This design was run with modified .lib files in place of the original ASAP7 PDK's. Gate delays, capacitances and power were changed (see the excerpt below), so these are not the results of the original ASAP7. The PDK's .lef, .gds and wire RC files are unchanged.

**src/rtl/mac_layer_sequencer_if.sv**
```systemverilog
// Handshake and SRAM bus bundle for the fully-connected layer sequencer.
// The master is the network controller plus the SRAMs; the slave is the sequencer.
interface mac_layer_sequencer_if #(
    parameter int DATA_W = 16,
    parameter int ADDR_W = 4
);
    logic                       start;
    logic [ADDR_W-1:0]          n_in;
    logic [ADDR_W-1:0]          n_out;
    logic                       busy;
    logic                       done;
    logic                       in_rd;
    logic [ADDR_W-1:0]          in_addr;
    logic                       w_rd;
    logic [2*ADDR_W-1:0]        w_addr;
    logic signed [DATA_W-1:0]   in_data;
    logic signed [DATA_W-1:0]   w_data;
    logic                       out_we;
    logic [ADDR_W-1:0]          out_addr;
    logic signed [DATA_W-1:0]   out_data;

    modport master (
        output start, n_in, n_out, in_data, w_data,
        input  busy, done, in_rd, in_addr, w_rd, w_addr,
        input  out_we, out_addr, out_data
    );

    modport slave (
        input  start, n_in, n_out, in_data, w_data,
        output busy, done, in_rd, in_addr, w_rd, w_addr,
        output out_we, out_addr, out_data
    );
endinterface

```
**src/rtl/mac_layer_sequencer.sv**
```systemverilog
// Fully-connected layer sequencer: streams inputs and weights, accumulates,
// then writes ReLU + rescaled + saturated neuron values to the output SRAM.
module mac_layer_sequencer #(
    parameter int DATA_W = 16,
    parameter int ADDR_W = 4,
    parameter int ACC_W  = 36,
    parameter int FRAC   = 8
) (
    input  logic                 clk,
    input  logic                 rst,
    mac_layer_sequencer_if.slave bus
);
    typedef enum logic [2:0] {
        IDLE,
        FETCH,
        DRAIN,
        WRITE,
        DONE
    } state_t;

    state_t state, nxt;

    logic [ADDR_W-1:0]        i, o, nin_q, nout_q;
    logic [ADDR_W-1:0]        last_i, last_o;
    logic [ADDR_W-1:0]        oaddr_q;
    logic signed [DATA_W-1:0] odata_q, act;
    logic signed [ACC_W-1:0]  acc, sh, prod_ext;
    logic signed [2*DATA_W-1:0] prod;
    logic                     vld, rd, we, bsy, dn;
    logic                     accept;

    assign last_i = nin_q - {{(ADDR_W-1){1'b0}}, 1'b1};
    assign last_o = nout_q - {{(ADDR_W-1){1'b0}}, 1'b1};
    assign accept = (state == IDLE) && bus.start;

    always_comb begin
        nxt = state;
        rd  = 1'b0;
        we  = 1'b0;
        bsy = 1'b1;
        dn  = 1'b0;
        unique case (state)
            IDLE: begin
                bsy = 1'b0;
                if (bus.start) begin
                    if (bus.n_in != '0 && bus.n_out != '0)
                        nxt = FETCH;
                    else
                        nxt = DONE;
                end
            end
            FETCH: begin
                rd = 1'b1;
                if (i == last_i) nxt = DRAIN;
            end
            DRAIN: nxt = WRITE;
            WRITE: begin
                we  = 1'b1;
                nxt = (o == last_o) ? DONE : FETCH;
            end
            DONE: begin
                dn  = 1'b1;
                nxt = IDLE;
            end
            default: nxt = IDLE;
        endcase
    end

    always_ff @(posedge clk) begin
        if (rst) state <= IDLE;
        else     state <= nxt;
    end

    assign prod     = $signed(bus.in_data) * $signed(bus.w_data);
    assign prod_ext = {{(ACC_W-2*DATA_W){prod[2*DATA_W-1]}}, prod};
    assign sh       = acc >>> FRAC;

    // sh is non-negative when used, so any set bit at or above DATA_W-1 overflows
    always_comb begin
        act = '0;
        if (!acc[ACC_W-1]) begin
            if (|sh[ACC_W-1:DATA_W-1])
                act = {1'b0, {(DATA_W-1){1'b1}}};
            else
                act = sh[DATA_W-1:0];
        end
    end

    always_ff @(posedge clk) begin
        if (rst) begin
            i       <= '0;
            o       <= '0;
            nin_q   <= '0;
            nout_q  <= '0;
            acc     <= '0;
            vld     <= 1'b0;
            oaddr_q <= '0;
            odata_q <= '0;
        end else begin
            vld <= rd;
            if (accept) begin
                nin_q  <= bus.n_in;
                nout_q <= bus.n_out;
                i      <= '0;
                o      <= '0;
                acc    <= '0;
            end
            if (rd)  i   <= i + 1'b1;
            if (vld) acc <= acc + prod_ext;
            if (we) begin
                acc     <= '0;
                i       <= '0;
                oaddr_q <= o;
                odata_q <= act;
                if (o != last_o) o <= o + 1'b1;
            end
        end
    end

    assign bus.busy     = bsy;
    assign bus.done     = dn;
    assign bus.in_rd    = rd;
    assign bus.w_rd     = rd;
    assign bus.in_addr  = i;
    assign bus.w_addr   = {{ADDR_W{1'b0}}, o} * {{ADDR_W{1'b0}}, nin_q}
                        + {{ADDR_W{1'b0}}, i};
    assign bus.out_we   = we;
    assign bus.out_addr = we ? o : oaddr_q;
    assign bus.out_data = we ? act : odata_q;
endmodule

```
**src/flat_wrapper.sv**
```systemverilog
// flat-port wrapper written by rule: the top's interface ports become plain ports
module mac_layer_sequencer_flat 
#(
    parameter int DATA_W = 16,
    parameter int ADDR_W = 4,
    parameter int ACC_W  = 36,
    parameter int FRAC   = 8
)
  (clk, rst, bus_start, bus_n_in, bus_n_out, bus_in_data, bus_w_data, bus_busy, bus_done, bus_in_rd, bus_in_addr, bus_w_rd, bus_w_addr, bus_out_we, bus_out_addr, bus_out_data);
  mac_layer_sequencer_if #(.DATA_W(DATA_W), .ADDR_W(ADDR_W)) bus_i ();
  input  logic clk;
  input  logic rst;
  input wire logic [$bits(bus_i.start)-1:0] bus_start;
  input wire logic [$bits(bus_i.n_in)-1:0] bus_n_in;
  input wire logic [$bits(bus_i.n_out)-1:0] bus_n_out;
  input wire logic [$bits(bus_i.in_data)-1:0] bus_in_data;
  input wire logic [$bits(bus_i.w_data)-1:0] bus_w_data;
  output wire logic [$bits(bus_i.busy)-1:0] bus_busy;
  output wire logic [$bits(bus_i.done)-1:0] bus_done;
  output wire logic [$bits(bus_i.in_rd)-1:0] bus_in_rd;
  output wire logic [$bits(bus_i.in_addr)-1:0] bus_in_addr;
  output wire logic [$bits(bus_i.w_rd)-1:0] bus_w_rd;
  output wire logic [$bits(bus_i.w_addr)-1:0] bus_w_addr;
  output wire logic [$bits(bus_i.out_we)-1:0] bus_out_we;
  output wire logic [$bits(bus_i.out_addr)-1:0] bus_out_addr;
  output wire logic [$bits(bus_i.out_data)-1:0] bus_out_data;
  assign bus_i.start = bus_start;
  assign bus_i.n_in = bus_n_in;
  assign bus_i.n_out = bus_n_out;
  assign bus_i.in_data = bus_in_data;
  assign bus_i.w_data = bus_w_data;
  assign bus_busy = bus_i.busy;
  assign bus_done = bus_i.done;
  assign bus_in_rd = bus_i.in_rd;
  assign bus_in_addr = bus_i.in_addr;
  assign bus_w_rd = bus_i.w_rd;
  assign bus_w_addr = bus_i.w_addr;
  assign bus_out_we = bus_i.out_we;
  assign bus_out_addr = bus_i.out_addr;
  assign bus_out_data = bus_i.out_data;
  mac_layer_sequencer #(.DATA_W(DATA_W), .ADDR_W(ADDR_W), .ACC_W(ACC_W), .FRAC(FRAC)) u_core (.clk(clk), .rst(rst), .bus(bus_i));
endmodule
```
**config.mk**
```make
export PLATFORM = asap7
export DESIGN_NAME = mac_layer_sequencer_flat
export DESIGN_NICKNAME = d
export VERILOG_FILES = /design/src/rtl/mac_layer_sequencer_if.sv /design/src/rtl/mac_layer_sequencer.sv /design/src/flat_wrapper.sv
export SDC_FILE = /design/constraint.sdc
export NUM_CORES = 1
export LEC_CHECK = 0
export ABC_CLOCK_PERIOD_IN_PS = 1040
export BC_NLDM_LIB_FILES = /design/modified/asap7sc7p5t_AO_RVT_FF_nldm_211120.lib /design/modified/asap7sc7p5t_INVBUF_RVT_FF_nldm_220122.lib /design/modified/asap7sc7p5t_OA_RVT_FF_nldm_211120.lib /design/modified/asap7sc7p5t_SIMPLE_RVT_FF_nldm_211120.lib /design/modified/asap7sc7p5t_SEQ_RVT_FF_nldm_220123.lib
export BUFFER_PORTS_ARGS = -buffer_cell BUFx2_ASAP7_75t_R
export CORE_MARGIN = 1
export CORE_UTILIZATION = 45
export CORNER = BC
export DETAILED_ROUTE_END_ITERATION = 16
export GPL_ROUTABILITY_DRIVEN = 0
export PLACE_DENSITY = 0.67
export RECOVER_POWER = 25
export SYNTH_ARGS = -nofsm -noshare
export SYNTH_HDL_FRONTEND = slang
export SYNTH_SLANG_ARGS = --single-unit
export TNS_END_PERCENT = 100
```
**constraint.sdc**
```tcl
# times in ps, capacitances in fF
create_clock -name clk -period 1040 [get_ports clk]
set_clock_uncertainty 5 [all_clocks]
set_input_delay 0 -clock clk [delete_from_list [all_inputs] [get_ports clk]]
set_output_delay 0 -clock clk [all_outputs]
set_load 0.5 [all_outputs]
```
**asap7_excerpts/config.mk**
```make
# Excerpt of asap7/config.mk
# The design's config.mk overrides what is set with ?=.
export DONT_USE_CELLS          = *x1p*_ASAP7* *xp*_ASAP7*
export DONT_USE_CELLS          += SDF* ICG*
export PLACE_DENSITY ?= 0.60
export MIN_ROUTING_LAYER       ?= M2
export MIN_CLK_ROUTING_LAYER   ?= M4
export MAX_ROUTING_LAYER       ?= M7
```
**asap7_excerpts/tech.lef**
```lef
# Excerpt of asap7/lef/asap7_tech_1x_201209.lef
LAYER M1
  TYPE ROUTING ;
  DIRECTION VERTICAL ;
  PITCH 0.036 ;
  WIDTH 0.018 ;
END M1
LAYER M2
  TYPE ROUTING ;
  DIRECTION HORIZONTAL ;
  WIDTH 0.018 ;
  PITCH 0.045 0.036 ;
END M2
LAYER M3
  TYPE ROUTING ;
  DIRECTION VERTICAL ;
  PITCH 0.036 ;
  WIDTH 0.018 ;
END M3
LAYER M4
  TYPE ROUTING ;
  DIRECTION HORIZONTAL ;
  PITCH 0.048 ;
  WIDTH 0.024 ;
END M4
LAYER M5
  TYPE ROUTING ;
  DIRECTION VERTICAL ;
  PITCH 0.048 ;
  WIDTH 0.024 ;
END M5
LAYER M6
  TYPE ROUTING ;
  DIRECTION HORIZONTAL ;
  PITCH 0.064 ;
  WIDTH 0.032 ;
END M6
LAYER M7
  TYPE ROUTING ;
  DIRECTION VERTICAL ;
  PITCH 0.064 ;
  WIDTH 0.032 ;
  TYPE ROUTING ;
  DIRECTION VERTICAL ;
END M7
# Excerpt of asap7/lef/asap7sc7p5t_28_R_1x_220121a.lef
SITE asap7sc7p5t
  CLASS CORE ;
  SIZE 0.054 BY 0.270 ;
END asap7sc7p5t
```
**asap7_excerpts/setRC.tcl**
```tcl
# Excerpt of asap7/setRC.tcl
# kohm/um and fF/um, for estimates until the routed wires are extracted.
set_layer_rc -layer M2 -resistance 4.62311E-02 -capacitance 1.84542E-01
set_layer_rc -layer M3 -resistance 3.63251E-02 -capacitance 1.53955E-01
set_layer_rc -layer M4 -resistance 2.03083E-02 -capacitance 1.89434E-01
set_layer_rc -layer M5 -resistance 1.93005E-02 -capacitance 1.71593E-01
set_layer_rc -layer M6 -resistance 1.18619E-02 -capacitance 1.76146E-01
set_layer_rc -layer M7 -resistance 1.25311E-02 -capacitance 1.47030E-01
set_wire_rc -signal -resistance 3.23151E-02 -capacitance 1.73323E-01
set_wire_rc -clock -resistance 5.13971E-02 -capacitance 1.44549E-01
```
**asap7_excerpts/modified/cells.lib**
```liberty
/* modified .lib: these are not the original PDK's values */
/* Excerpt of the modified library that the flow read. It holds, for a selection of cell families,
   the type with the most total area after synthesis (run 1). It also covers part of the worst setup
   path after layout (run 1). Delay tables are given for some arcs of that path, cut to the rows and
   columns near its slews and loads. Of an arc's conditions, only those that set its delay on the
   path are kept. Further tables are examples, with their first few index points only. Units and
   nominal conditions, the same in each file, are given once. Other cells, attributes and tables are
   omitted. */
/* /design/modified/asap7sc7p5t_AO_RVT_FF_nldm_211120.lib (modified) */
library (asap7sc7p5t_AO_RVT_FF_nldm_211120) {
  delay_model : table_lookup;
  capacitive_load_unit (1,ff);
  leakage_power_unit : "1pW";
  time_unit : "1ps";
  voltage_unit : "1V";
  input_threshold_pct_fall : 50;
  input_threshold_pct_rise : 50;
  nom_voltage : 0.77;
  output_threshold_pct_fall : 50;
  output_threshold_pct_rise : 50;
  slew_lower_threshold_pct_fall : 10;
  slew_lower_threshold_pct_rise : 10;
  slew_upper_threshold_pct_fall : 90;
  slew_upper_threshold_pct_rise : 90;
  lu_table_template (delay_template_7x7_x1) {
    variable_1 : input_net_transition;
    variable_2 : total_output_net_capacitance;
  }
  cell (AO21x1_ASAP7_75t_R) {
    area : 0.08748;
    leakage_power () {
      value : 86.936;
    }
    pin (Y) {
      direction : output;
      function : "(A1 * A2) + (B)";
      timing () {
        related_pin : "B";
        timing_sense : positive_unate;
        timing_type : combinational;
        when : "(!A1 * A2)";
        cell_rise (delay_template_7x7_x1) {
          index_1 ("5, 10");
          index_2 ("0.72, 1.44, 2.88");
          values ( \
            "10.4464, 12.6025, 16.5596", \
            "11.9501, 14.0778, 18.0473" \
          );
        }
      }
    }
    pin (A1) {
      direction : input;
      capacitance : 0.471206;
      rise_capacitance : 0.471206;
      fall_capacitance : 0.464814;
    }
    pin (A2) {
      direction : input;
      capacitance : 0.481971;
      rise_capacitance : 0.481971;
      fall_capacitance : 0.481841;
    }
    pin (B) {
      direction : input;
      capacitance : 0.482192;
      rise_capacitance : 0.476382;
      fall_capacitance : 0.482192;
    }
  }
}
/* /design/modified/asap7sc7p5t_INVBUF_RVT_FF_nldm_220122.lib (modified) */
library (asap7sc7p5t_INVBUF_RVT_FF_nldm_211120) {
  lu_table_template (delay_template_7x7_x1) {
    variable_1 : input_net_transition;
    variable_2 : total_output_net_capacitance;
  }
  power_lut_template (power_template_7x7_x1) {
    variable_1 : input_transition_time;
    variable_2 : total_output_net_capacitance;
  }
  cell (BUFx2_ASAP7_75t_R) {
    area : 0.0729;
    leakage_power () {
      value : 62.6246;
    }
    pin (Y) {
      direction : output;
      function : "A";
      timing () {
        related_pin : "A";
        timing_sense : positive_unate;
        timing_type : combinational;
        cell_fall (delay_template_7x7_x1) {
          index_1 ("5, 10");
          index_2 ("11.52, 23.04");
          values ( \
            "42.9717, 64.9094", \
            "45.5931, 67.555" \
          );
        }
      }
    }
    pin (A) {
      direction : input;
      capacitance : 0.432782;
      rise_capacitance : 0.432782;
      fall_capacitance : 0.43253;
    }
  }
  cell (INVx1_ASAP7_75t_R) {
    area : 0.04374;
    leakage_power () {
      value : 22.8313;
    }
    pin (Y) {
      direction : output;
      function : "!A";
      timing () {
        related_pin : "A";
        timing_sense : negative_unate;
        timing_type : combinational;
        cell_rise (delay_template_7x7_x1) {
          index_1 ("5, 10, 20, 40, 80");
          index_2 ("0.72, 1.44, 2.88");
          values ( \
            "5.3025, 7.31871, 11.2668", \
            "6.81146, 9.03558, 12.9658", \
            "8.94693, 11.9012, 16.5565", \
            "11.9301, 15.8478, 22.0839", \
            "16.0349, 21.4139, 29.7268" \
          );
        }
      }
      internal_power () {
        related_pin : "A";
        rise_power (power_template_7x7_x1) {
          index_1 ("5, 10");
          index_2 ("0.72, 1.44");
          values ( \
            "0.162359, 0.167214", \
            "0.156323, 0.159246" \
          );
        }
      }
    }
    pin (A) {
      direction : input;
      capacitance : 0.540136;
      rise_capacitance : 0.540106;
      fall_capacitance : 0.540136;
    }
  }
}
/* /design/modified/asap7sc7p5t_OA_RVT_FF_nldm_211120.lib (modified) */
library (asap7sc7p5t_OA_RVT_FF_nldm_211120) {
  lu_table_template (delay_template_7x7_x1) {
    variable_1 : input_net_transition;
    variable_2 : total_output_net_capacitance;
  }
  cell (OA211x2_ASAP7_75t_R) {
    area : 0.11664;
    leakage_power () {
      value : 128.548;
    }
    pin (Y) {
      direction : output;
      function : "(A1 * B * C) + (A2 * B * C)";
    }
    pin (A1) {
      direction : input;
      capacitance : 0.416698;
      rise_capacitance : 0.413212;
      fall_capacitance : 0.416698;
    }
    pin (A2) {
      direction : input;
      capacitance : 0.439223;
      rise_capacitance : 0.438952;
      fall_capacitance : 0.439223;
    }
    pin (B) {
      direction : input;
      capacitance : 0.336503;
      rise_capacitance : 0.336503;
      fall_capacitance : 0.331324;
    }
    pin (C) {
      direction : input;
      capacitance : 0.344391;
      rise_capacitance : 0.344391;
      fall_capacitance : 0.338139;
    }
  }
  cell (OAI22x1_ASAP7_75t_R) {
    area : 0.1458;
    pin (Y) {
      direction : output;
      function : "(!A1 * !A2) + (!B1 * !B2)";
      timing () {
        related_pin : "B1";
        timing_sense : negative_unate;
        timing_type : combinational;
        when : "(A1 * A2 * !B2)";
        cell_rise (delay_template_7x7_x1) {
          index_1 ("5, 10");
          index_2 ("0.72, 1.44, 2.88");
          values ( \
            "12.9833, 15.6561, 20.9589", \
            "14.6632, 17.3505, 22.6807" \
          );
        }
      }
    }
    pin (A1) {
      direction : input;
      capacitance : 0.922183;
      rise_capacitance : 0.909593;
      fall_capacitance : 0.922183;
    }
    pin (A2) {
      direction : input;
      capacitance : 1.0281;
      rise_capacitance : 1.0281;
      fall_capacitance : 1.02736;
    }
    pin (B1) {
      direction : input;
      capacitance : 0.85038;
      rise_capacitance : 0.849318;
      fall_capacitance : 0.85038;
    }
    pin (B2) {
      direction : input;
      capacitance : 0.96193;
      rise_capacitance : 0.96193;
      fall_capacitance : 0.949264;
    }
  }
}
/* /design/modified/asap7sc7p5t_SIMPLE_RVT_FF_nldm_211120.lib (modified) */
library (asap7sc7p5t_SIMPLE_RVT_FF_nldm_250407) {
  lu_table_template (delay_template_7x7) {
    variable_1 : input_net_transition;
    variable_2 : total_output_net_capacitance;
  }
  power_lut_template (power_template_7x7) {
    variable_1 : input_transition_time;
    variable_2 : total_output_net_capacitance;
  }
  cell (AND2x2_ASAP7_75t_R) {
    area : 0.08748;
    cell_leakage_power : 116.979;
    leakage_power () {
      value : 116.979;
    }
    pin (Y) {
      direction : output;
      function : "(A * B)";
      timing () {
        related_pin : "A";
        timing_sense : positive_unate;
        timing_type : combinational;
        cell_rise (delay_template_7x7) {
          index_1 ("5, 10, 20");
          index_2 ("1.44, 2.88");
          values ( \
            "17.2986, 20.2606", \
            "18.4532, 21.4124", \
            "20.5138, 23.4887" \
          );
        }
      }
    }
    pin (A) {
      direction : input;
      capacitance : 0.412835;
      rise_capacitance : 0.412835;
      fall_capacitance : 0.404592;
    }
    pin (B) {
      direction : input;
      capacitance : 0.421218;
      rise_capacitance : 0.420581;
      fall_capacitance : 0.421218;
    }
  }
  cell (FAx1_ASAP7_75t_R) {
    area : 0.20412;
    cell_leakage_power : 146.884;
    leakage_power () {
      value : 146.884;
    }
    pin (CON) {
      direction : output;
      function : "(!A * !B) + (!A * !CI) + (!B * !CI)";
      internal_power () {
        related_pin : "CI";
        rise_power (power_template_7x7) {
          index_1 ("5, 10");
          index_2 ("0.72, 1.44, 2.88");
          values ( \
            "0.513054, 0.516588, 0.51919", \
            "0.505504, 0.511045, 0.515831" \
          );
        }
      }
    }
    pin (SN) {
      direction : output;
      function : "(A * B * !CI) + (A * !B * CI) + (!A * B * CI) + (!A * !B * !CI)";
    }
    pin (A) {
      direction : input;
      capacitance : 1.61419;
      rise_capacitance : 1.61419;
      fall_capacitance : 1.61271;
    }
    pin (B) {
      direction : input;
      capacitance : 1.77116;
      rise_capacitance : 1.76858;
      fall_capacitance : 1.77116;
    }
    pin (CI) {
      direction : input;
      capacitance : 1.30452;
      rise_capacitance : 1.30274;
      fall_capacitance : 1.30452;
    }
  }
  cell (MAJx2_ASAP7_75t_R) {
    area : 0.13122;
    pin (Y) {
      direction : output;
      function : "(A * B) + (A * C) + (B * C)";
      timing () {
        related_pin : "C";
        timing_sense : positive_unate;
        timing_type : combinational;
        when : "(!A * B)";
        cell_fall (delay_template_7x7) {
          index_1 ("5, 10, 20");
          index_2 ("1.44, 2.88, 5.76");
          values ( \
            "28.8285, 32.5952, 38.8056", \
            "30.8324, 34.5957, 40.8146", \
            "34.4471, 38.2025, 44.4247" \
          );
        }
      }
    }
    pin (A) {
      direction : input;
      capacitance : 0.52147;
      rise_capacitance : 0.52147;
      fall_capacitance : 0.521229;
    }
    pin (B) {
      direction : input;
      capacitance : 0.988053;
      rise_capacitance : 0.979324;
      fall_capacitance : 0.988053;
    }
    pin (C) {
      direction : input;
      capacitance : 0.850877;
      rise_capacitance : 0.848863;
      fall_capacitance : 0.850877;
    }
  }
  cell (NAND2x1_ASAP7_75t_R) {
    area : 0.08748;
    cell_leakage_power : 50.3857;
    leakage_power () {
      value : 50.3857;
    }
    pin (Y) {
      direction : output;
      function : "(!A) + (!B)";
      timing () {
        related_pin : "B";
        timing_sense : negative_unate;
        timing_type : combinational;
        cell_fall (delay_template_7x7) {
          index_1 ("10, 20, 40");
          index_2 ("1.44, 2.88");
          values ( \
            "11.7484, 16.1569", \
            "14.5397, 20.1827", \
            "17.9257, 25.3901" \
          );
        }
      }
    }
    pin (A) {
      direction : input;
      capacitance : 1.10056;
      rise_capacitance : 1.10056;
      fall_capacitance : 1.06622;
    }
    pin (B) {
      direction : input;
      capacitance : 1.10216;
      rise_capacitance : 1.10052;
      fall_capacitance : 1.10216;
    }
  }
  cell (NOR2x1_ASAP7_75t_R) {
    area : 0.08748;
    cell_leakage_power : 40.3682;
    leakage_power () {
      value : 40.3682;
    }
    pin (Y) {
      direction : output;
      function : "(!A * !B)";
      timing () {
        related_pin : "A";
        timing_sense : negative_unate;
        timing_type : combinational;
        cell_rise (delay_template_7x7) {
          index_1 ("5, 10, 20");
          index_2 ("0.72, 1.44");
          values ( \
            "9.74749, 12.4614", \
            "11.4984, 14.2988", \
            "13.754, 17.093" \
          );
        }
      }
    }
    pin (A) {
      direction : input;
      capacitance : 0.773502;
      rise_capacitance : 0.747452;
      fall_capacitance : 0.773502;
    }
    pin (B) {
      direction : input;
      capacitance : 0.783975;
      rise_capacitance : 0.783975;
      fall_capacitance : 0.782583;
    }
  }
  cell (OR2x2_ASAP7_75t_R) {
    area : 0.08748;
    cell_leakage_power : 67.2834;
    leakage_power () {
      value : 67.2834;
    }
    pin (Y) {
      direction : output;
      function : "(A) + (B)";
      timing () {
        related_pin : "A";
        timing_sense : positive_unate;
        timing_type : combinational;
        cell_rise (delay_template_7x7) {
          index_1 ("5, 10");
          index_2 ("1.44, 2.88, 5.76");
          values ( \
            "16.8548, 19.634, 24.5335", \
            "18.6964, 21.4684, 26.377" \
          );
        }
      }
    }
    pin (A) {
      direction : input;
      capacitance : 0.447813;
      rise_capacitance : 0.437979;
      fall_capacitance : 0.447813;
    }
    pin (B) {
      direction : input;
      capacitance : 0.446193;
      rise_capacitance : 0.446193;
      fall_capacitance : 0.445747;
    }
  }
  cell (XNOR2x2_ASAP7_75t_R) {
    area : 0.16038;
    cell_leakage_power : 134.298;
    leakage_power () {
      value : 134.298;
    }
    pin (Y) {
      direction : output;
      function : "(A * B) + (!A * !B)";
    }
    pin (A) {
      direction : input;
      capacitance : 0.735923;
      rise_capacitance : 0.731564;
      fall_capacitance : 0.735923;
    }
    pin (B) {
      direction : input;
      capacitance : 0.689751;
      rise_capacitance : 0.689751;
      fall_capacitance : 0.624388;
    }
  }
  cell (XOR2x2_ASAP7_75t_R) {
    area : 0.16038;
    pin (Y) {
      direction : output;
      function : "(A * !B) + (!A * B)";
      timing () {
        related_pin : "B";
        timing_sense : non_unate;
        timing_type : combinational;
        cell_rise (delay_template_7x7) {
          index_1 ("5, 10, 20, 40, 80, 160, 320");
          index_2 ("2.88, 5.76, 11.52, 23.04, 46.08");
          values ( \
            "35.3418, 41.3456, 52.1119, 72.7048, 113.487", \
            "37.5439, 43.5324, 54.3031, 74.9025, 115.688", \
            "41.5074, 47.4991, 58.2637, 78.8621, 119.653", \
            "47.4264, 53.4103, 64.1816, 84.7817, 125.572", \
            "56.0821, 62.0774, 72.853, 93.4692, 134.237", \
            "68.88, 74.888, 85.6895, 106.298, 147.101", \
            "88.7148, 94.736, 105.586, 126.234, 167.032" \
          );
        }
      }
    }
    pin (A) {
      direction : input;
      capacitance : 0.677162;
      rise_capacitance : 0.624729;
      fall_capacitance : 0.677162;
    }
    pin (B) {
      direction : input;
      capacitance : 0.735583;
      rise_capacitance : 0.735583;
      fall_capacitance : 0.731136;
    }
  }
}
/* /design/modified/asap7sc7p5t_SEQ_RVT_FF_nldm_220123.lib (modified) */
library (asap7sc7p5t_SEQ_RVT_FF_nldm_220123) {
  lu_table_template (delay_template_7x7) {
    variable_1 : input_net_transition;
    variable_2 : total_output_net_capacitance;
  }
  power_lut_template (passive_power_template_7x1) {
    variable_1 : input_transition_time;
  }
  cell (DFFHQNx1_ASAP7_75t_R) {
    area : 0.2916;
    leakage_power () {
      value : 102.475;
    }
    pin (QN) {
      direction : output;
      function : "IQN";
      timing () {
        related_pin : "CLK";
        timing_sense : non_unate;
        timing_type : rising_edge;
        cell_rise (delay_template_7x7) {
          index_1 ("5, 10");
          index_2 ("0.72, 1.44, 2.88");
          values ( \
            "55.358, 60.8214, 69.754", \
            "57.9376, 63.3357, 72.2784" \
          );
        }
      }
    }
    pin (CLK) {
      direction : input;
      capacitance : 0.485469;
      rise_capacitance : 0.481228;
      fall_capacitance : 0.485469;
      internal_power () {
        when : "(!D * !QN)";
        fall_power (passive_power_template_7x1) {
          index_1 ("5, 10, 20");
          values ( \
            "0.540154, 0.535794, 0.531913" \
          );
        }
      }
    }
    pin (D) {
      direction : input;
      capacitance : 0.577855;
      rise_capacitance : 0.577855;
      fall_capacitance : 0.575908;
    }
    ff (IQN,IQNN) {
      clocked_on : "CLK";
      next_state : "!D";
    }
  }
}
```
# results with the modified .lib
Yosys cells after proc, flatten, opt, wreduce, memory -nomap -nowiden --
Index checks and enable logic that the tools add are counted.
Word-level totals: logic and storage cells 56, bits in registers 76
Operators by class: reduce and logical (&&, ||, !) cells 10, multipliers 2, eq/ne operators 9, multiplexer cells 20, add/subtract/negate cells 6
Operators by type and width (count):
- 36-bit two-way mux | 2
- 16-bit two-way mux | 3
- 36-bit by 32-bit adder with 36-bit output | 1
- 16-bit by 16-bit multiplier with 32-bit output | 1
- 4-bit two-way mux | 6
- 13-bit OR reduction | 1
- 3-bit two-way mux | 4
- 3-bit one-hot mux with 4 select lines | 1
- 4-bit by 1-bit adder with 4-bit output, second input constant | 2
- 8-bit by 4-bit adder with 8-bit output | 1
- 4-bit equality test | 2
- 4-bit by 4-bit multiplier with 8-bit output | 1
- 4-bit nonzero test | 2
- 4-bit by 1-bit subtractor with 4-bit output, second input constant | 2
- 3-bit by 2-bit equality test with 1-bit output, second input constant | 2
- 1-bit two-way mux | 4
- 4-bit inequality test | 1
- 2-bit nonzero test | 2
- 3-bit by 1-bit equality test with 1-bit output, second input constant | 1
- 3-bit equality test, second input constant | 1
- 3-bit logical NOT | 1
- 1-bit logical AND | 2
- 2-bit by 1-bit inequality test with 1-bit output, second input constant | 1
- 2-bit inequality test, second input constant | 1
- other kinds (2) | 2

Depth between registers and ports, before layout --
Gate-level depths: netlist (run 1).
word-level depth 5, depth in mapped cells 25

Worst setup path before layout (run 1) --
Ideal clock, no wire load.
path type input -> register, start input port bus_w_data[2], end register u_core.acc[34], stages on the path 19, path buffers 1, setup time 21.1 ps, setup slack 143.2 ps, required time 1013.9 ps, data arrival time 870.7 ps, cell sequence BUFx2 > XNOR2x2 > XNOR2x2 > AND2x2 > XOR2x2 > FAx1 > FAx1 > FAx1 > INVx1 > FAx1 > XOR2x2 > NAND2x1 > OA21x2 > MAJx2 > MAJx2 > INVx1 > AO21x1 > XOR2x2 > OAI22x1
On the way: longest elaborated chain between the ends 3
RTL lines:
- start: declaration | line flat_wrapper.sv:17 | input wire logic [$bits(bus_i.w_data)-1:0] bus_w_data;
- 16-bit by 16-bit multiplier with 32-bit output | line mac_layer_sequencer.sv:74 | assign prod = $signed(bus.in_data) * $signed(bus.w_data);
- 36-bit by 32-bit adder with 36-bit output | line mac_layer_sequencer.sv:109 | if (vld) acc <= acc + prod_ext;
- 36-bit two-way mux | line mac_layer_sequencer.sv:109
- end signal: assignment | line mac_layer_sequencer.sv:109
- end: declaration | line mac_layer_sequencer.sv:27 | logic signed [ACC_W-1:0] acc, sh, prod_ext;
No other way between the ends. A chain may end at the register's enable or synchronous reset.

Worst setup path after layout (run 1) --
start input port bus_in_data[15], end register u_core.acc[34]
On the way: longest elaborated chain between the ends 3
RTL lines:
- start: declaration | line flat_wrapper.sv:16 | input wire logic [$bits(bus_i.in_data)-1:0] bus_in_data;
- 16-bit by 16-bit multiplier with 32-bit output | line mac_layer_sequencer.sv:74
- 36-bit by 32-bit adder with 36-bit output | line mac_layer_sequencer.sv:109
- 36-bit two-way mux | line mac_layer_sequencer.sv:109
No other way between the ends.

Cells and area after synthesis (run 1), for the excerpt's cell types --
Instances and area:
- FAx1 | count 299, area of all instances 61.032 µm²
- INVx1 | count 534, area of all instances 23.357 µm²
- DFFHQNx1 | count 76, area of all instances 22.162 µm²
- AND2x2 | count 246, area of all instances 21.520 µm²
- XNOR2x2 | count 103, area of all instances 16.519 µm²
- BUFx2 | count 163, area of all instances 11.883 µm²
- XOR2x2 | count 60, area of all instances 9.623 µm²
- NAND2x1 | count 103, area of all instances 9.010 µm²
- MAJx2 | count 49, area of all instances 6.430 µm²
- OA211x2 | count 49, area of all instances 5.715 µm²
- NOR2x1 | count 65, area of all instances 5.686 µm²
- OR2x2 | count 64, area of all instances 5.599 µm²
- AO21x1 | count 60, area of all instances 5.249 µm²
- OAI22x1 | count 12, area of all instances 1.750 µm²
- other types (24) | count 215, area of all instances 23.022 µm²
- all cells | count 2098, area of all instances 228.556 µm²

Cell delays on the worst setup path of the routed design (run 1) --
Loads are pin plus wire capacitance. Wire resistance can move a delay away from a plain table lookup.
Start of the path: path type input -> register, input arrival 0.0 ps
Arcs:
- BUFx2 | timing arc A->Y, transitions fall->fall, wire delay to the input 0.1 ps, slew at the input 0.2 ps, fanout 24, load capacitance 19.11 fF, arc delay 48.7 ps, arrival at the output 48.8 ps
- OA211x2 | timing arc C->Y, transitions fall->fall, wire delay to the input 12.1 ps, slew at the input 97.3 ps, fanout 1, load capacitance 0.84 fF, arc delay 76.6 ps, arrival at the output 137.5 ps
- XOR2x2 | timing arc B->Y, transitions fall->rise, wire delay to the input 0.1 ps, slew at the input 17.2 ps, fanout 8, load capacitance 14.83 fF, arc delay 61.7 ps, arrival at the output 199.3 ps
- FAx1 | timing arc B->CON, transitions rise->fall, wire delay to the input 3.2 ps, slew at the input 68.6 ps, fanout 6, load capacitance 8.69 fF, arc delay 93.3 ps, arrival at the output 295.7 ps
- FAx1 | timing arc CON->SN, transitions fall->rise, wire delay to the input 0.0 ps, slew at the input 142.4 ps, fanout 4, load capacitance 5.23 fF, arc delay 91.4 ps, arrival at the output 387.1 ps
- FAx1 | timing arc CI->SN, transitions rise->fall, wire delay to the input 1.0 ps, slew at the input 163.9 ps, fanout 1, load capacitance 1.89 fF, arc delay 111.8 ps, arrival at the output 499.9 ps
- FAx1 | timing arc B->CON, transitions fall->rise, wire delay to the input 0.1 ps, slew at the input 88.4 ps, fanout 1, load capacitance 0.59 fF, arc delay 46.8 ps, arrival at the output 546.9 ps
- FAx1 | timing arc CON->SN, transitions rise->fall, wire delay to the input 0.0 ps, slew at the input 58.6 ps, fanout 1, load capacitance 0.65 fF, arc delay 22.1 ps, arrival at the output 569.0 ps
- INVx1 | timing arc A->Y, transitions fall->rise, wire delay to the input 0.1 ps, slew at the input 44.2 ps, fanout 1, load capacitance 1.91 fF, arc delay 18.5 ps, arrival at the output 587.5 ps
- FAx1 | timing arc B->SN, transitions rise->fall, wire delay to the input 0.2 ps, slew at the input 23.1 ps, fanout 4, load capacitance 3.99 fF, arc delay 106.1 ps, arrival at the output 693.8 ps
- XOR2x2 | timing arc B->Y, transitions fall->rise, wire delay to the input 0.3 ps, slew at the input 125.1 ps, fanout 5, load capacitance 4.25 fF, arc delay 65.9 ps, arrival at the output 760.0 ps
- NAND2x1 | timing arc B->Y, transitions rise->fall, wire delay to the input 0.5 ps, slew at the input 25.9 ps, fanout 2, load capacitance 1.54 fF, arc delay 16.0 ps, arrival at the output 776.5 ps
- OA21x2 | timing arc A1->Y, transitions fall->fall, wire delay to the input 0.1 ps, slew at the input 20.7 ps, fanout 1, load capacitance 0.92 fF, arc delay 27.9 ps, arrival at the output 804.4 ps
- MAJx2 | timing arc C->Y, transitions fall->fall, wire delay to the input 0.1 ps, slew at the input 9.8 ps, fanout 1, load capacitance 0.97 fF, arc delay 29.5 ps, arrival at the output 834.0 ps
- MAJx2 | timing arc C->Y, transitions fall->fall, wire delay to the input 0.1 ps, slew at the input 15.4 ps, fanout 1, load capacitance 0.64 fF, arc delay 30.7 ps, arrival at the output 864.8 ps
- INVx1 | timing arc A->Y, transitions fall->rise, wire delay to the input 0.0 ps, slew at the input 13.8 ps, fanout 1, load capacitance 0.57 fF, arc delay 7.1 ps, arrival at the output 871.9 ps
- AO21x1 | timing arc B->Y, transitions rise->rise, wire delay to the input 0.0 ps, slew at the input 7.8 ps, fanout 1, load capacitance 0.89 fF, arc delay 11.8 ps, arrival at the output 883.7 ps
- XOR2x2 | timing arc B->Y, transitions rise->fall, wire delay to the input 0.1 ps, slew at the input 9.2 ps, fanout 1, load capacitance 0.95 fF, arc delay 25.9 ps, arrival at the output 909.7 ps
- OAI22x1 | timing arc B1->Y, transitions fall->rise, wire delay to the input 0.1 ps, slew at the input 9.6 ps, fanout 1, load capacitance 0.71 fF, arc delay 14.5 ps, arrival at the output 924.3 ps
At the end point: data arrival time 924.4 ps, required time 1081.7 ps, setup slack 157.4 ps

# results with the modified .lib
==> results of run 1 <==
## cell families (layout without fill, tap and decap cells)
| group | Yosys count | in the layout | synth area share |
|---|---|---|---|
| xor+xnor | 171 | 171 | 0.1205 |
| simple gates | 584 | 584 | 0.2270 |
| flops | 76 | 76 | 0.09696 |
| fa+ha+maj | 348 | 348 | 0.2952 |
| compound gates | 218 | 218 | 0.1042 |
| buf+inv | 701 | 663 | 0.1562 |
## worst max-delay path, stage by stage
cell	delay, ps
BUFx2	49
OA211x2	77
XOR2x2	62
FAx1	185
FAx1	112
FAx1	69
INVx1	18
FAx1	106
XOR2x2	66
NAND2x1	16
OA21x2	28
MAJx2	30
MAJx2	31
INVx1	7
AO21x1	12
XOR2x2	26
OAI22x1	15
## registers in the layout, indices dropped and copies added, names as in the netlist
signal / cells
u_core.acc: 36
u_core.odata_q: 16
u_core.bus.in_addr: 4
u_core.nin_q: 4
u_core.nout_q: 4
u_core.o: 4
u_core.oaddr_q: 4
u_core.state: 3
u_core.vld: 1
## final timing paths
| check | end | slack, ps | cells past startpoint |
|---|---|---|---|
| worst max-delay path | u_core.acc[34]$_SDFFE_PP0P_ | 157 | 17 |
| worst min-delay path | u_core.o[1]$_SDFF_PP0_ | 3 | 5 |
| worst max register to register | u_core.acc[29]$_SDFFE_PP0P_ | 274 | 20 |
| worst min register to register | u_core.odata_q[15]$_SDFF_PP0_ | 56 | 1 |
## synth_stat cells, drive strengths merged (49+ instances only)
cell	n
MAJ	49
NAND2	103
XNOR2	111
OR2	64
NOR2	66
AND2	247
BUF	167
DFFHQN	76
FA	299
AO21	60
XOR2	60
INV	534
OA211	49
OA21	56
## what timing repair did
action | 4_1_cts | 5_1_grt
hold buffers | 28 | 0
endpoints found under the setup margin | 0 | 0
hold endpoints to repair | 27 | 0
gates resized for setup | 0 | 0
## cells in the final DEF, fill, tap and decap left out, types with 36 or more instances in the layout
cell type / count
INVx1: 534
NOR2x1: 65
AO21x1: 60
OA21x2: 56
AND3x1: 36
OA211x2: 49
AND2x2: 246
XNOR2x2: 103
BUFx2: 108
OR3x1: 38
XOR2x2: 60
DFFHQNx1: 76
OR2x2: 64
FAx1: 299
NAND2x1: 103
MAJx2: 49
## routing by layer
metal	track usage	vias to the layer above
M7	0	-
M3	0.2158	691
M2	0.2179	8854
M1	-	5391
M6	0	0
M5	0.01313	0
M4	0.01424	81
## layout make-up
class / instances / area share
tap: 166 / 0.02085
clock buffer: 10 / 0.007411
clock inverter: 6 / 0.004585
inverter: 534 / 0.1006
multi-input combinational: 1321 / 0.7353
timing repair buffer: 113 / 0.03580
sequential: 76 / 0.09547
## per-stage QoR
step             util  hold WS (ps)  instance area (um^2)
2_1_floorplan       -         11.79                 228.6
3_3_place_gp   0.4516         15.31                 227.3
3_5_place_dp   0.4516         16.22                 227.3
4_1_cts        0.4612         1.242                 232.2
5_1_grt        0.4611         3.211                 232.1
6_report       0.4611         2.544                 232.1
==> metrics.csv, run 1 <==
metric,value,unit
GR Overflow Total,0,
TritonRoute pass-1 iters,6,
CTS H-Tree Depth,3,
critical path arrival,924,ps
cell taking the most area after synthesis,FAx1,
synthesized area per cell,0.1089,um^2
drt total wl,4.619,mm
Yosys top cell area share,0.2670,
RSZ-0062 raised after global routing,no,
Period minus WS final,882.6,ps
RR Startpoint,u_core.acc[9]$_SDFFE_PP0P_,
FP Rows,83,
cells after synthesis,2098,
setup violators final,0,
drt drc,0,
share of layout cells above drive strength 1,0.3709,
final worst path period share,0.8487,
Critical Path Start,bus_in_data[15],
Tot GR Track Use,0.09588,
deepest clock path buffer count,2,
first-pass GRT wire length,7.590,mm
Max Fclk,1.133,GHz
outcome,"complete, no violations",
relative slew slack,0.3062,
clock-pin transition on the worst setup and hold timing paths,21,ps
Filler Cell Count,2657,
Max Cap Viol,0,
routed via count,15020,
IO buf count,79,
nets,2397,
register bit count reported by yosys,76,
total die area,602.0,um^2
"antenna viol nets, final",0,
Core Area,503.4,um^2
CTS Buf Count,9,
synth unique cells,38,
drt initial violations,321,
DP HPWL,3.904,mm
top_reg_cell synth,DFFHQNx1,
vias in the first global route,14980,
P&R area growth vs syn,1.569,%
min-delay src,rst,
CTS Root Cell,BUFx8,
Synth Net Count,2440,
CP Launch Type,input port,
pre-CTS setup slack,83.88,ps
final std cells w/o fill,2226,
Setup crit end kind,flop,
synthesized area,228.6,um^2
main area contributors after synthesis,"FAx1, INVx1, DFFHQNx1, AND2x2, XNOR2x2",
Worst Tran Pin Value,222.0,ps
PnR worst setup slack,157.4,ps
worst skew pair latency,68,ps
initial core utilization,0.4540,
Hold WC Path Type,input port to flop,
Final Hold Vio Count,0,
die height,24.54,um
Final Max Tran Viols,0,
uppermost layer routed,M5,
ys async rst share,0,
area of the multi-input gates,170.7,um^2
M3 Routed Length,2.543,mm
Register Area,22.16,um^2
# clock sinks,76,
Die W,24.54,um
kind of critical path,input port to flop,
YS warnings,1,
placed instance count,2182,
WL M4,355,um
routed length per instance,2.075,um
vias per cell,6.746,
setup_tns,0,ps
I/O pins,80,
CP Max Fanout,24,
Post-CTS Setup Inserts,0,
wl on M2,1.623,mm
Antenna Cells,0,
CTS tree,built,
"Seq/Total Area, Yosys",0.09696,
largest net degree at the start of global routing,40,
worst path required time,1082,ps
Power of run 1 is left out: the tool's default activity adds up to more than one toggle a clock period on the data nets, which glitch-free logic cannot reach.
==> run 2, diff against run 1 <==
- ABC_CLOCK_PERIOD_IN_PS: 1040 -> 705
- PLACE_DENSITY: 0.67 -> 0.69
- clock period: 1040 -> 705 ps (I/O delays scaled with it)
# results with the modified .lib
==> run 2 against run 1 <==
  * Highest routed layer unchanged
  * Register-to-register slack got worse by 260 ps
  * Non-clock buffer count increased by 260
  * Largest cell class unchanged
  * First-iteration DRC count up 16%
  * Flip-flop and latch count unchanged
  * Critical path depth increased by 4
  * Final cell count is 12% higher
  * Via count up 9.1%
==> metrics.csv, run 2 (synthesis gave the netlist of run 1 again) <==
metric,value,unit
CP Launch Type,flop,
CP max-delay cell,FAx1,
WL M4,505,um
"commonest non-fill, non-tap cell in the layout",INVx1,
RR Startpoint,u_core.acc[6]$_SDFFE_PP0P_,
worst path required time,751,ps
hold path endpoint,u_core.acc[0]$_SDFFE_PP0P_,
Core Area,503.4,um^2
"antenna viol nets, final",0,
final worst path period share,0.9833,
I/O pins,80,
setup violators final,0,
hold-critical path depth,6,
P&R area growth vs syn,13.28,%
Worst Tran Pin Value,204.1,ps
RSZ-0062 raised after global routing,yes,
min-delay src,bus_in_data[0],
Max Fclk,1.443,GHz
Tot GR Track Use,0.1013,
CTS H-Tree Depth,3,
crit-path cells,"INVx1, AND3x1, NOR2x1, FAx1, INVx1, FAx1, BUFx3, INVx1, AND4x1, OR2x2, FAx1, BUFx6f, AO21x1, OA21x2, OA211x2, OR5x1, AND4x1, OR3x1, OA21x2, XOR2x2, OAI22x1",
"delay-heaviest family, CP",simple AND/OR/NAND/NOR gates,
kind of critical path,flop to flop,
drt drc,0,
"reg-to-reg slack, setup",12,ps
worst skew pair latency,70,ps
relative slew slack,0.3622,
IO buf count,79,
placed cell area,249.7,um^2
crit-path max cell delay,71,ps
most frequent cells in the layout,"INVx1, FAx1, BUFx3, AND2x2, XNOR2x2",
CP Max Fanout,7,
largest net degree at the start of global routing,40,
drt total wl,4.875,mm
Max Cap Viol,0,
vias per cell,6.591,
Antenna Cells,0,
top flop regs,"u_core.acc x36, u_core.odata_q x16",
Final Max Tran Viols,0,
routed length per instance,1.961,um
share of layout cells above drive strength 1,0.4474,
Die W,24.54,um
Reg2Reg Capture Point,u_core.acc[29]$_SDFFE_PP0P_,
initial core utilization,0.4540,
clock-pin transition on the worst setup and hold timing paths,24,ps
vias in the first global route,16490,
outcome,"complete, no violations",
nets,2657,
flip-flop count of the largest register after layout,36,
GR Overflow Total,0,
FP Rows,83,
Period minus WS final,693.2,ps
Reg with most FFs,u_core.acc,
CTS Root Cell,BUFx8,
wl on M2,1.641,mm
die height,24.54,um
Final Hold Vio Count,0,
TritonRoute pass-1 iters,4,
Bufs and invs on worst path,5,
deepest clock path buffer count,2,
worst r2r path cells,21,
routed via count,16380,
CTS Buf Count,9,
total die area,602.0,um^2
M3 Routed Length,2.644,mm
Hold WC Path Type,input port to flop,
CTS tree,built,
drt initial violations,373,
first-pass GRT wire length,8.106,mm
Finished Cell Area,258.9,um^2
DP HPWL,4.289,mm
# clock sinks,76,
Setup crit end kind,flop,
critical path arrival,739,ps
==> run 2: cell count changes in the layout (fill, tap and decap cells not counted), moves of 2 or more <==
cell          delta
BUFx3          +241
NAND2x1          -9
BUFx4f           +9
AND2x2           -6
INVx2            +2
NAND2x2          +9
AND3x1           -2
CKINVDCx6p67     +2
INVx1            -2
BUFx6f          +25
AND2x4           +6
BUFx2           -17
==> run 2: layout make-up <==
cell class	count	area, um^2
clock inverter	7	1.939
inverter	534	23.39
fill	2597	244.5
sequential	76	22.16
tap	166	4.841
clock buffer	9	1.575
timing repair buffer	373	33.26
multi-input combinational	1321	171.8
==> run 2: worst max path at each step <==
stage,startpoint,to,slack (ps),cells past startpoint
6_report,u_core.acc[6]$_SDFFE_PP0P_,u_core.acc[29]$_SDFFE_PP0P_,12,21
5_1_grt,bus_w_data[1],u_core.acc[29]$_SDFFE_PP0P_,-10,21
4_1_cts,bus_w_data[2],u_core.acc[24]$_SDFFE_PP0P_,0.4,22
3_5_place_dp,bus_w_data[1],u_core.acc[29]$_SDFFE_PP0P_,-90,20
3_3_place_gp,bus_w_data[1],u_core.acc[29]$_SDFFE_PP0P_,-72,20
2_1_floorplan,bus_w_data[2],u_core.acc[34]$_SDFFE_PP0P_,-143,20
==> run 2: through the flow <==
| stage | hold slack (ps) | setup WS [ps] | utilization | cells | setup TNS (ps) |
|---|---|---|---|---|---|
| detailed placement | 16.50 | -90.11 | 0.4959 | 2418 | -1502 |
| global route | 3.941 | -9.910 | 0.5143 | 2486 | -39.52 |
| global placement | 15.63 | -71.66 | 0.4959 | 2418 | -1136 |
| finish | 4.292 | 11.78 | 0.5143 | 2486 | 0 |
| floorplan | 11.79 | -143.0 | - | 2098 | -1672 |
| CTS | 2.058 | 0.3945 | 0.5072 | 2462 | 0 |
==> run 2: what timing repair did <==
item | CTS | global route
setup buffers | 2 | 23
pin swaps | 3 | 67
cloned | 0 | 1
hold endpoints to repair | 27 | 0
gates resized for setup | 2 | 43
endpoints found under the setup margin | 5 | 17
hold buffers | 26 | 0
==> run 2: tightest hold or removal path, delay by kind of cell <==
kind	cells	cell delay [ps]
buffers and inverters	3	58
and+or+nand+nor	1	14
AOI/OAI and AO/OA	2	27
==> run 2: routing by layer <==
metal | up-vias | GRT usage | share of wire
M1 | 5910 | - | -
M2 | 9495 | 0.2306 | 0.34
M3 | 894 | 0.2244 | 0.54
M4 | 85 | 0.02066 | 0.10
M5 | 0 | 0.01253 | 0.017
M6 | 0 | 0 | 0
M7 | - | 0 | 0
Power of run 2 is left out for the same reason.
==> run 3, diff against run 2 <==
- CORE_UTILIZATION: 45 -> 40
- CTS_BUF_LIST: unset -> BUFx4_ASAP7_75t_R
- PLACE_DENSITY: 0.69 -> 0.63
- SETUP_SLACK_MARGIN: unset -> 40.0
# results with the modified .lib
==> run 3 against run 2 <==
  * Fmax up 1.2%
  * Register-to-register slack better by 8 ps
  * Global-route usage down 0.85 points
  * First-iteration DRC count down 19%
  * Flip-flop and latch count unchanged
  * Non-clock buffer count up 31
  * Design area up 0.19%
==> metrics.csv, run 3 (synthesis gave the netlist of run 1 again) <==
metric,value,unit
most frequent cells in the layout,"INVx1, FAx1, BUFx3, AND2x2, BUFx2",
CP Launch Type,flop,
crit-path cells,"INVx1, AND3x1, NOR2x1, FAx1, INVx1, FAx1, XOR2x2, FAx1, BUFx6f, AO21x1, OA21x2, OA211x2, OR5x1, AND4x1, OR3x1, OA21x2, XOR2x2, OAI22x1",
drt total wl,4.957,mm
crit-path max cell delay,80,ps
M3 Routed Length,2.702,mm
"commonest non-fill, non-tap cell in the layout",INVx1,
Max Cap Viol,0,
top flop regs,"u_core.acc x36, u_core.odata_q x16",
"delay-heaviest family, CP",adder cells,
Die W,25.90,um
worst skew pair latency,79,ps
share of layout cells above drive strength 1,0.4553,
first-pass GRT wire length,8.180,mm
drt drc,0,
vias in the first global route,16390,
most frequent CP cell,FAx1,
setup violators final,0,
routed length per instance,1.962,um
# clock sinks,76,
CTS tree,built,
flip-flop count of the largest register after layout,36,
CTS H-Tree Depth,3,
CTS Root Cell,BUFx4,
Worst Tran Pin Value,206.9,ps
relative slew slack,0.3535,
Period minus WS final,685.0,ps
setup_tns,0,ps
Tot GR Track Use,0.09280,
drt initial violations,303,
final worst path period share,0.9717,
DP HPWL,4.370,mm
FP Rows,88,
worst path required time,762,ps
largest net degree at the start of global routing,40,
TritonRoute pass-1 iters,4,
Bufs and invs on worst path,3,
Filler Cell Count,2951,
Hold WC Path Type,input port to flop,
GR Overflow Total,0,
IO buf count,79,
initial core utilization,0.4030,
nets,2688,
CTS Buf Count,9,
WL M4,439,um
kind of critical path,flop to flop,
RSZ-0062 raised after global routing,yes,
CP max-delay cell,DFFHQNx1,
Hold Slack,6.090,ps
Final Hold Vio Count,0,
I/O pins,80,
routed via count,16380,
vias per cell,6.485,
final std cells w/o fill,2526,
"antenna viol nets, final",0,
Max Fclk,1.460,GHz
critical path arrival,742,ps
Reg with most FFs,u_core.acc,
die height,25.90,um
Register Area,22.21,um^2
"reg-to-reg slack, setup",20,ps
CP Max Fanout,6,
placed instance count,2440,
deepest clock path buffer count,2,
P&R area growth vs syn,13.50,%
Antenna Cells,0,
Final Max Tran Viols,0,
clock-pin transition on the worst setup and hold timing paths,28,ps
Setup crit end kind,flop,
Core Area,567.1,um^2
wl on M2,1.739,mm
area of the multi-input gates,171.4,um^2
outcome,"complete, no violations",
total die area,671.0,um^2
## run 3: stage by stage
| stage | area (um^2) | worst slack (ps) | utilization |
|---|---|---|---|
| global route | 259.4 | -6.395 | 0.4574 |
| detailed placement | 251.2 | -87.14 | 0.4430 |
| CTS | 256.7 | 18.13 | 0.4527 |
| finish | 259.4 | 19.95 | 0.4574 |
| floorplan | 229.4 | -143.0 | - |
| global placement | 251.2 | -84.11 | 0.4430 |
## run 3: repair_timing
item | CTS | global route
pin swaps | 51 | 53
hold buffers | 31 | 0
hold endpoints to repair | 28 | 0
resized for setup | 17 | 14
setup buffers | 15 | 25
endpoints found under the setup margin | 21 | 24
## run 3: path summary, 6_finish.rpt
check                                 from                       endpoint  depth (start not counted)
max reg2reg     u_core.acc[7]$_SDFFE_PP0P_    u_core.acc[29]$_SDFFE_PP0P_                         18
max             u_core.acc[7]$_SDFFE_PP0P_    u_core.acc[29]$_SDFFE_PP0P_                         18
min                           bus_n_out[1]  u_core.nout_q[1]$_SDFFE_PP0P_                          5
min reg2reg  u_core.odata_q[15]$_SDFF_PP0_  u_core.odata_q[15]$_SDFF_PP0_                          1
## run 3: worst min-delay path, delay by kind of cell
kind            cells  cell delay [ps]
compound gates      1               33
buf+inv             3               60
simple gates        1               18
## run 3: routing by layer
metal  part of all wire  GRT usage  up-vias
M2                 0.35     0.2134     9505
M6                    0          0        0
M3                 0.55     0.2060      824
M4                0.089    0.01667       79
M7                    0          0        -
M1                    -          -     5971
M5                0.015   0.009755        2
## run 3: cell type report
cell class	instances	area share
Clock inverter	5	0.001630
Sequential cell	76	0.08560
Multi-Input combinational cell	1321	0.6607
Clock buffer	10	0.003934
Timing Repair Buffer	404	0.1382
Tap cell	176	0.01978
Inverter	534	0.09015
Power of run 3 is left out for the same reason.
